<file path="config.mk">
export PLATFORM = asap7
export DESIGN_NAME = lamp_sequence_monitor
export DESIGN_NICKNAME = d
export VERILOG_FILES = /design/src/rtl/lamp_sequence_monitor.sv
export SDC_FILE = /design/constraint.sdc
export NUM_CORES = 1
export LEC_CHECK = 0
export ABC_AREA = 1
export BUFFER_PORTS_ARGS = -buffer_cell BUFx2_ASAP7_75t_R
export CAP_MARGIN = 40
export CORE_MARGIN = 1
export CORE_UTILIZATION = 42
export CORNER = TC
export DETAILED_ROUTE_END_ITERATION = 6
export PLACE_DENSITY_LB_ADDON = 0.1
export SETUP_SLACK_MARGIN = 5.0
export SYNTH_ARGS = -nofsm -noshare
export SYNTH_HDL_FRONTEND = slang
export SYNTH_SLANG_ARGS = --single-unit
</file>
<file path="constraint.sdc">
# times in ps, capacitances in fF
create_clock -name clk -period 330 [get_ports clk]
set_input_delay 49.5 -clock clk [delete_from_list [all_inputs] [get_ports clk]]
set_output_delay 49.5 -clock clk [all_outputs]
set_load 1 [all_outputs]
</file>
<file path="src/rtl/lamp_sequence_monitor.sv">
// Receive-side checker for the one-hot traffic-lamp code bus: checks the
// green -> yellow -> red order and per-phase dwell, and counts completed cycles.
module lamp_sequence_monitor #(
   parameter int unsigned MIN_DWELL = 1,
   parameter int unsigned MAX_DWELL = 1,
   parameter int unsigned CNT_W     = 8
) (
   input  logic             clk,
   input  logic             rst,
   input  logic [2:0]       light,
   input  logic             clr,
   output logic             in_sync,
   output logic             err,
   output logic [1:0]       err_code,
   output logic [1:0]       phase,
   output logic [CNT_W-1:0] cycle_cnt
);

   typedef enum logic [1:0] {SYNC, TRACK, FAULT} state_t;

   localparam logic [1:0] PH_NONE   = 2'b00;
   localparam logic [1:0] PH_GREEN  = 2'b01;
   localparam logic [1:0] PH_YELLOW = 2'b10;
   localparam logic [1:0] PH_RED    = 2'b11;

   localparam logic [1:0] ERR_NONE    = 2'b00;
   localparam logic [1:0] ERR_ILLEGAL = 2'b01;
   localparam logic [1:0] ERR_ORDER   = 2'b10;
   localparam logic [1:0] ERR_DWELL   = 2'b11;

   localparam logic [CNT_W-1:0] DW_ONE = CNT_W'(1);
   localparam logic [CNT_W-1:0] DW_MIN = CNT_W'(MIN_DWELL);
   localparam logic [CNT_W-1:0] DW_MAX = CNT_W'(MAX_DWELL);
   localparam logic [CNT_W-1:0] SAT    = '1;

   state_t           state;
   logic [CNT_W-1:0] dwell;
   logic             first;

   logic [1:0] light_ph;
   logic [1:0] succ;
   logic       legal;
   logic       fault;
   logic [1:0] fault_code;
   logic       accept;

   // Decode the lamp code and the legal successor of the current phase
   always_comb begin
      light_ph = PH_NONE;
      unique case (light)
         3'b010:  light_ph = PH_GREEN;
         3'b001:  light_ph = PH_YELLOW;
         3'b100:  light_ph = PH_RED;
         default: light_ph = PH_NONE;
      endcase
      legal = (light_ph != PH_NONE);

      succ = PH_NONE;
      unique case (phase)
         PH_GREEN:  succ = PH_YELLOW;
         PH_YELLOW: succ = PH_RED;
         PH_RED:    succ = PH_GREEN;
         default:   succ = PH_NONE;
      endcase
   end

   // Tracking verdict; checks ordered so illegal beats bad order beats dwell
   always_comb begin
      fault      = 1'b0;
      fault_code = ERR_NONE;
      accept     = 1'b0;
      if (!legal) begin
         fault      = 1'b1;
         fault_code = ERR_ILLEGAL;
      end else if (light_ph == phase) begin
         if (dwell == DW_MAX) begin
            fault      = 1'b1;
            fault_code = ERR_DWELL;
         end
      end else if (light_ph != succ) begin
         fault      = 1'b1;
         fault_code = ERR_ORDER;
      end else if (!first && (dwell < DW_MIN)) begin
         // The phase seen at lock may have started before we looked
         fault      = 1'b1;
         fault_code = ERR_DWELL;
      end else begin
         accept = 1'b1;
      end
   end

   always_ff @(posedge clk) begin
      if (rst) begin
         state     <= SYNC;
         in_sync   <= 1'b0;
         err       <= 1'b0;
         err_code  <= ERR_NONE;
         phase     <= PH_NONE;
         cycle_cnt <= '0;
         dwell     <= '0;
         first     <= 1'b0;
      end else if (clr) begin
         state    <= SYNC;
         in_sync  <= 1'b0;
         err      <= 1'b0;
         err_code <= ERR_NONE;
         phase    <= PH_NONE;
         dwell    <= '0;
         first    <= 1'b0;
      end else begin
         unique case (state)
            SYNC: begin
               if (legal) begin
                  state   <= TRACK;
                  in_sync <= 1'b1;
                  phase   <= light_ph;
                  dwell   <= DW_ONE;
                  first   <= 1'b1;
               end
            end
            TRACK: begin
               if (fault) begin
                  state    <= FAULT;
                  in_sync  <= 1'b0;
                  err      <= 1'b1;
                  err_code <= fault_code;
               end else if (accept) begin
                  phase <= light_ph;
                  dwell <= DW_ONE;
                  first <= 1'b0;
                  if ((phase == PH_RED) && (cycle_cnt != SAT))
                     cycle_cnt <= cycle_cnt + CNT_W'(1);
               end else if (dwell != SAT) begin
                  dwell <= dwell + CNT_W'(1);
               end
            end
            FAULT: begin
               state <= FAULT;
            end
            default: begin
               state <= SYNC;
            end
         endcase
      end
   end

endmodule

</file>
==> impl_metrics.yaml, run 1 <==
finish:
  regArea_um2: 7.290
  drive_above_1_share_pct: 25.97
  n_fill_cell: 381
  final_nets: 265
  multi_input_area_um2: 18.76
  syn_to_final_growth_pct: 14.94
  diodes: 0
yosys:
  yosys_register_bits: 25
  synth_nets: 235
  syn_inst: 229
  yosysTopAreaCellShare_pct: 25.58
  synth_warnings: 1
  syn_area_um2: 28.50
  yosys-top-cells-area: "DFFHQNx1 (26%), AOI21x1 (15%), NAND2x1 (8.0%), XOR2x2 (7.3%), NAND3x1 (6.8%)"
  syn_area_per_cell_um2: 0.1245
  synth_area_leader_cell: "DFFHQNx1"
  seq_area_frac_synth_pct: 25.58
  synth.distinct_cells: 25
routing:
  num_vias: 1886
  wire_per_inst_um: 1.459
  drtPass1Iterations: 2
  ant_nets: 0
  drtIter0Drc: 33
  vias_per_cell: 5.931
  drt_wl_total_um: 464
  drc: 0
setup_path:
  cp-start-kind: "flop"
  crit_arrival_ps: 343
  reg2reg_setup_slack_ps: 22
  critPathCapture: "dwell[2]$_SDFFE_PP0P_"
  end_kind: "flop"
  crit_fanout: 7
  path_delay_family: "buffers and inverters"
  path_class: "flop to flop"
  cp_common_cell: "BUFx3"
  r2r-start: "phase[0]$_SDFFE_PP0P_"
  crit_buf_inv: 3
  crit_path_start: "phase[0]$_SDFFE_PP0P_"
  crit_required_ps: 365
  reg2reg_to: "dwell[2]$_SDFFE_PP0P_"
  cpMaxStageDelayCell: "DFFHQNx1"
  crit_chain: "BUFx3 > NOR3x2 > OAI21x1 > AOI21x1 > BUFx3 > AOI211x1 > BUFx3 > OAI21x1 > AOI21x1"
  reg2reg_depth: 9
  path_depth: 9
  cp_slowest_stage_delay_ps: 78
sta:
  setup-tns-final_ps: 0
  relSlewSlack_pct: 67.85
  finClkSkew_ps: 7.230
  tightest_slew_ps: 102.9
  min_period_ps: 308.0
  setup_violations: 0
  min_period_over_period_pct: 93.34
  drv_slew: 0
  finalHoldViolCount: 0
  fin_ws_ps: 21.98
  rsz0062_at_grt: "no"
  fmax_mhz: 3247
clocking:
  cts.repair.resized: 0
  cts_tree: "done"
  clock_path_buffers: 2
  root_buffer: "BUFx2"
  cts_max_level: 1
  numCtsBuffers: 3
  clk-insertion-delay-late_ps: 52
  clkSinkCount: 25
  ctsHoldBuffers: 0
  cts_setup_buffers: 0
  path_clk_slew_ps: 48
place:
  port-buffer-count: 19
  dp_hpwl_um: 369.4
  dpl_worst_slack_ps: 4.407
  place.gp.congestion: 0.5212
worst_hold_path:
  hold_path_class: "primary input to flop"
global_routing:
  grt_max_degree: 18
  grtUsageTotal_pct: 5.932
  grt_pass1_wl_um: 779
  grt_overflow: 0
  grt_pass1_vias: 1840
pwr:
  power_w: 0.0001882
  powerDensity_mw_per_mm2: 5745
  leakage_nw: 27.57
  vdd_ir_drop_max_mv: 1.683
outcome:
  status: "completed"
die:
  coreArea_um2: 66.48
  dieHeight_um: 10.24
  die_area_um2: 104.8
  die_x_um: 10.24
  initial_core_util_pct: 42.87
  ioPinCount: 20
  placementRows: 30
run:
  drv_cap: 0
-- metal layers --
layer	GRT usage [%]	routed length, um	vias to the layer above
M6	0	0	0
M5	1.543	12	0
M3	12.45	228	60
M4	1.603	30	14
M2	13.04	191	1007
M1	-	-	805
M7	0	0	-
-- final cells by class --
class	instances	share of cell area (%)
Clock buffer	4	1.291
Inverter	41	5.874
Tap cell	60	5.340
Sequential cell	25	22.25
Multi-Input combinational cell	157	57.28
Timing Repair Buffer	31	7.966
-- synth_stat cells --
cell type and number:
NOR3x2 1, DFFHQNx1 25, XNOR2x2 2, NAND3x1 12
OAI21x1 14, AND3x1 2, OR2x2 1, BUFx2 4
BUFx3 1, AOI211x1 7, NAND2x2 4, AOI21x1 36
NOR2x1 12, BUFx6f 1, NAND2x1 26, XOR2x2 13
NOR2x2 2, AND2x4 2, INVx2 6, OR3x1 6
INVx4 1, NOR3x1 3, AO21x1 7, OR4x1 7
INVx1 34
-- cells in the final DEF, fill, tap and decap left out, types with 2 or more instances in the layout --
master     n
AO21x1     7
XOR2x2    13
XNOR2x2    2
NAND3x1   12
BUFx2     22
BUFx6f     3
INVx1     34
BUFx3      9
OR4x1      7
NAND2x2    4
AOI21x1   36
AND2x4     2
NOR3x1     3
AOI211x1   7
OR3x1      6
DFFHQNx1  25
OAI21x1   14
INVx2      6
NOR2x1    12
AND3x1     2
NOR2x2     2
NAND2x1   26
-- worst min-delay path by stage --
| stage | startpoint | endpoint | slack, ps | cells past startpoint |
|---|---|---|---|---|
| finish | rst | cycle_cnt[5]$_SDFFE_PP0P_ | 17 | 2 |
| global route | rst | cycle_cnt[7]$_SDFFE_PP0P_ | 15 | 2 |
| CTS | rst | cycle_cnt[7]$_SDFFE_PP0P_ | 17 | 2 |
| detailed placement | err_code[1]$_SDFFE_PP0P_ | err_code[1]$_SDFFE_PP0P_ | 53 | 1 |
| global placement | err$_SDFFE_PP0P_ | err$_SDFFE_PP0P_ | 54 | 1 |
| floorplan | err_code[1]$_SDFFE_PP0P_ | err_code[1]$_SDFFE_PP0P_ | 51 | 1 |
-- power breakdown --
| group | switching (W) | internal, W |
|---|---|---|
| clock network | 0.0000282 | 0.0000221 |
| logic | 0.0000300 | 0.0000157 |
| registers | 0.00000143 | 0.0000907 |
| total | 0.0000596 | 0.000129 |
-- worst reg2reg max path: cells and delay by family, from the launching register on --
kind	cells	stage delay (ps)
buf+inv	3	100
compound gates	5	94
flops	1	78
simple gates	1	18
-- flip-flops by register name, indices dropped and copies added, names as in the netlist --
name,count
cycle_cnt,8
dwell,8
err,1
err_code,2
first,1
in_sync,1
phase,2
state,2
-- logic make-up (layout without fill, tap and decap cells) --
| group | after synthesis | in the layout | synth area share, % |
|---|---|---|---|
| flip-flops | 25 | 25 | 25.58 |
| XOR/XNOR | 15 | 15 | 8.440 |
| buffers and inverters | 47 | 76 | 8.593 |
| AO/OA/AOI/OAI | 64 | 64 | 26.91 |
| AND/OR/NAND/NOR | 78 | 78 | 30.49 |
-- through the flow --
stage	hold slack (ps)	area (um^2)	util, %	instances
2_1_floorplan	51.38	28.50	-	229
3_3_place_gp	54.14	32.34	48.64	314
3_5_place_dp	53.33	32.34	48.64	314
4_1_cts	17.15	32.76	49.28	318
5_1_grt	15.25	32.76	49.28	318
6_report	16.85	32.76	49.28	318
Power figures use the tool's default switching activity.
==> inputs of run 2 (changes only) <==
- CORE_UTILIZATION: 42 -> 58
==> run 2 against run 1 <==
Compared with the run above: combinational power barely moved; first-iteration DRC count rose by 33%; sequential share of layout area rose by 0.35 points; largest power group unchanged.
==> impl_metrics.yaml, run 2 (synthesized netlist as in run 1, its figures left out) <==
sta:
  tightest_slew_ps: 106.3
  finalHoldViolCount: 0
  setup_violations: 0
  holdWs_ps: 17.62
  fmax_mhz: 3208
  relSlewSlack_pct: 66.78
  setup-tns-final_ps: 0
  finClkSkew_ps: 5.448
  min_period_ps: 311.7
  min_period_over_period_pct: 94.46
  drv_slew: 0
  rsz0062_at_grt: "no"
setup_path:
  crit_required_ps: 366
  crit_fanout: 7
  end_kind: "flop"
  cp-start-kind: "flop"
  crit_arrival_ps: 348
  path_class: "flop to flop"
routing:
  wire_per_inst_um: 1.444
  num_vias: 1867
  wl_m2_um: 180
  vias_per_cell: 6.101
  drtPass1Iterations: 4
  drc: 0
  wl_m4_um: 29
  drtIter0Drc: 44
  wl_m3_um: 225
  ant_nets: 0
  drt_wl_total_um: 442
die:
  die_x_um: 9.010
  coreArea_um2: 47.02
  dieHeight_um: 9.010
  placementRows: 25
  die_area_um2: 81.18
  ioPinCount: 20
  initial_core_util_pct: 60.62
clocking:
  path_clk_slew_ps: 46
  numCtsBuffers: 3
  clkSinkCount: 25
  cts_max_level: 1
  cts_tree: "done"
  clk-insertion-delay-late_ps: 51
  root_buffer: "BUFx2"
  ctsHoldBuffers: 0
  clock_path_buffers: 2
global_routing:
  grt_overflow: 0
  grt_max_degree: 18
  grtUsageTotal_pct: 7.373
  grt_pass1_vias: 1881
  grt_pass1_wl_um: 780
finish:
  final_nets: 263
  diodes: 0
  drive_above_1_share_pct: 25.78
  final_common_cell: "AOI21x1"
  reg_top3: "cycle_cnt: 8 flops, dwell: 8 flops"
  syn_to_final_growth_pct: 13.15
  final_cell_mix: "AOI21x1 (36), INVx1 (34), NAND2x1 (26)"
  n_fill_cell: 259
run:
  drv_cap: 0
pwr:
  power_w: 0.0001885
  powerDensity_mw_per_mm2: 5844
  vdd_ir_drop_max_mv: 1.791
  leakage_nw: 27.04
outcome:
  status: "completed"
place:
  place.gp.congestion: 0.5264
  port-buffer-count: 19
  dp_hpwl_um: 354.6
worst_hold_path:
  hold_path_class: "primary input to flop"
[run 2: changes by cell type in the layout (fill, tap and decap cells not counted), sizes merged]
cell	before	now
BUF	35	33
[run 2: power by group]
group	switching [W]	total [W]	internal (W)	leakage [nW]
registers	0.00000154	0.0000923	0.0000907	5.49
clock network	0.0000286	0.0000507	0.0000222	0.512
logic	0.0000299	0.0000455	0.0000155	21.0
total	0.0000600	0.000188	0.000128	27.0
[run 2: what timing repair did]
action                                  CTS  global route
setup buffers                             0             0
endpoints found under the setup margin    0             8
resized for setup                         0             1
[run 2: final timing paths]
check                           startpoint  cells after the start                   endpoint  slack [ps]
hold / removal                         rst                      2  cycle_cnt[1]$_SDFFE_PP0P_          18
setup / recovery     phase[0]$_SDFFE_PP0P_                      9      dwell[2]$_SDFFE_PP0P_          18
hold reg to reg   err_code[1]$_SDFFE_PP0P_                      1   err_code[1]$_SDFFE_PP0P_          51
setup reg to reg     phase[0]$_SDFFE_PP0P_                      9      dwell[2]$_SDFFE_PP0P_          18
[run 2: layout make-up]
class,instances,area [um^2],area share [%]
multi-input cells,157,18.78,58.23
flip-flops and latches,25,7.290,22.60
repair buffers,29,2.377,7.369
inverters,41,1.925,5.967
well taps,50,1.458,4.521
clock buffers,4,0.4228,1.311
[run 2: metal layers]
metal	global-route usage, %	up-vias	part of all wire (%)
M3	15.89	59	51
M5	1.200	0	1.6
M7	0	-	0
M4	1.927	10	6.6
M6	0	0	0
M2	16.41	997	41
M1	-	801	-
[run 2: stage by stage]
step | utilization (%) | setup WS [ps] | instances | area [um^2]
2_1_floorplan | - | 24.68 | 229 | 28.50
3_3_place_gp | 67.66 | 7.720 | 302 | 31.81
3_5_place_dp | 67.66 | 6.240 | 302 | 31.81
4_1_cts | 68.56 | 9.253 | 306 | 32.24
5_1_grt | 68.59 | 8.082 | 306 | 32.25
6_report | 68.59 | 18.29 | 306 | 32.25
[run 2: worst max-delay path, stage by stage, from the launching register on]
cell      delay, ps
DFFHQNx1         88
INVx2            29
AOI21x1          21
OAI21x1          22
AOI21x1          25
BUFx3            34
AOI211x1         17
BUFx3            32
OAI21x1          14
AOI21x1          13
==> inputs of run 3 (changes only) <==
- RECOVER_POWER: not set -> 100
==> run 3 against run 2 <==
Compared with the run above: non-clock buffer count stayed put; die area unchanged; core utilization down 0.062 points; wire length unchanged; largest power group unchanged; sequential power is essentially flat; critical endpoint unchanged; final cell count is the same; total power about the same; setup slack improved by 0.54 ps; first-iteration DRC count unchanged; register-to-register slack is essentially flat; hold slack unchanged; design area about the same; highest routed layer unchanged.
==> impl_metrics.yaml, run 3 (synthesized netlist as in run 1, its figures left out) <==
setup_path:
  reg2reg_to: "dwell[2]$_SDFFE_PP0P_"
  crit_required_ps: 366
  end_kind: "flop"
  cpMaxStageDelayCell: "DFFHQNx1"
  cp-start-kind: "flop"
  r2r-start: "phase[0]$_SDFFE_PP0P_"
  path_class: "flop to flop"
  reg2reg_setup_slack_ps: 19
  reg2reg_depth: 9
  cp_common_cell: "AOI21x1"
  crit_buf_inv: 3
  crit_arrival_ps: 347
  cp_slowest_stage_delay_ps: 87
  path_delay_family: "compound AO/OA/AOI/OAI gates"
  crit_chain: "INVx2 > AOI21x1 > OAI21x1 > AOI21x1 > BUFx3 > AOI211x1 > BUFx3 > OAI21x1 > AOI21x1"
  crit_fanout: 7
sta:
  finalHoldViolCount: 0
  tightest_slew_ps: 106.3
  setup_violations: 0
  setup-tns-final_ps: 0
  rsz0062_at_grt: "no"
  fin_ws_ps: 18.83
  finClkSkew_ps: 5.448
  min_period_over_period_pct: 94.29
  min_period_ps: 311.2
  relSlewSlack_pct: 66.78
  fmax_mhz: 3214
  drv_slew: 0
  holdWs_ps: 17.62
routing:
  wire_per_inst_um: 1.444
  num_vias: 1867
  wl_m2_um: 180
  drt_wl_total_um: 442
  vias_per_cell: 6.101
  wl_m4_um: 29
  drtIter0Drc: 44
  wl_m3_um: 225
  drtPass1Iterations: 4
  drc: 0
  ant_nets: 0
  top_layer: "M5"
global_routing:
  grt_overflow: 0
  grt_max_degree: 18
  grtUsageTotal_pct: 7.373
  grt_pass1_vias: 1881
  grt_pass1_wl_um: 780
die:
  ioPinCount: 20
  dieHeight_um: 9.010
  placementRows: 25
  die_area_um2: 81.18
  coreArea_um2: 47.02
  die_x_um: 9.010
  initial_core_util_pct: 60.62
place:
  dp_hpwl_um: 354.6
  port-buffer-count: 19
  dpl_worst_slack_ps: 6.240
  place.gp.congestion: 0.5264
finish:
  final_nets: 263
  final_common_cell: "AOI21x1"
  n_fill_cell: 260
  utilization_pct: 68.53
  diodes: 0
  drive_above_1_share_pct: 25.39
  final_cell_mix: "AOI21x1 (36), INVx1 (35), NAND2x1 (26)"
  regArea_um2: 7.290
  reg_top3: "cycle_cnt: 8 flops, dwell: 8 flops"
  multi_input_area_um2: 18.78
  syn_to_final_growth_pct: 13.04
pwr:
  power_w: 0.0001884
  powerDensity_mw_per_mm2: 5847
  leakage_nw: 26.93
  vdd_ir_drop_max_mv: 1.790
worst_hold_path:
  hold_path_class: "primary input to flop"
  min_to: "cycle_cnt[1]$_SDFFE_PP0P_"
  hp-start: "rst"
  holdPathStages: 2
clocking:
  cts_max_level: 1
  clkSinkCount: 25
  root_buffer: "BUFx2"
  cts_tree: "done"
  numCtsBuffers: 3
  path_clk_slew_ps: 46
  clk-insertion-delay-late_ps: 51
  clock_path_buffers: 2
run:
  drv_cap: 0
outcome:
  status: "completed"
-- run 3: worst reg2reg max path, stage by stage (launching register included) --
cell and delay [ps]:
DFFHQNx1 87, INVx2 30, AOI21x1 21, OAI21x1 23
AOI21x1 25, BUFx3 34, AOI211x1 17, BUFx3 32
OAI21x1 15, AOI21x1 13
-- run 3: layout make-up --
cell class	count	area share [%]
clock buffers	4	1.312
inverters	41	5.928
multi-input cells	157	58.28
flip-flops and latches	25	22.62
well taps	50	4.525
repair buffers	29	7.330
-- run 3: power breakdown --
group	leakage, nW	switching [W]	internal (W)
Combinational	20.9	0.0000299	0.0000155
Sequential	5.49	0.00000151	0.0000907
Clock	0.512	0.0000286	0.0000222
Total	26.9	0.0000600	0.000128
-- run 3: stage by stage --
step,instances,instance area [um^2]
floorplan,229,28.50
global placement,302,31.81
detailed placement,302,31.81
CTS,306,32.24
global route,306,32.22
finish,306,32.22
-- run 3: metal layers --
layer / global-route usage, % / vias to the layer above
M4: 1.927 / 10
M1: - / 801
M7: 0 / -
M3: 15.89 / 59
M2: 16.41 / 997
M6: 0 / 0
M5: 1.200 / 0
-- run 3: timing repair --
action	in CTS	in global routing
setup buffers	0	0
gates resized for setup	0	1
endpoints found under the setup margin	0	8
hold buffers	0	0
-- run 3: worst max-delay path by stage --
stage / cells after the start / slack [ps] / from / endpoint
global route: 9 / 9 / phase[0]$_SDFFE_PP0P_ / dwell[2]$_SDFFE_PP0P_
detailed placement: 11 / 6 / light[2] / dwell[6]$_SDFFE_PP0P_
floorplan: 9 / 25 / light[2] / cycle_cnt[0]$_SDFFE_PP0P_
global placement: 11 / 8 / light[2] / dwell[4]$_SDFFE_PP0P_
finish: 9 / 19 / phase[0]$_SDFFE_PP0P_ / dwell[2]$_SDFFE_PP0P_
CTS: 10 / 9 / cycle_cnt[0]$_SDFFE_PP0P_ / cycle_cnt[7]$_SDFFE_PP0P_
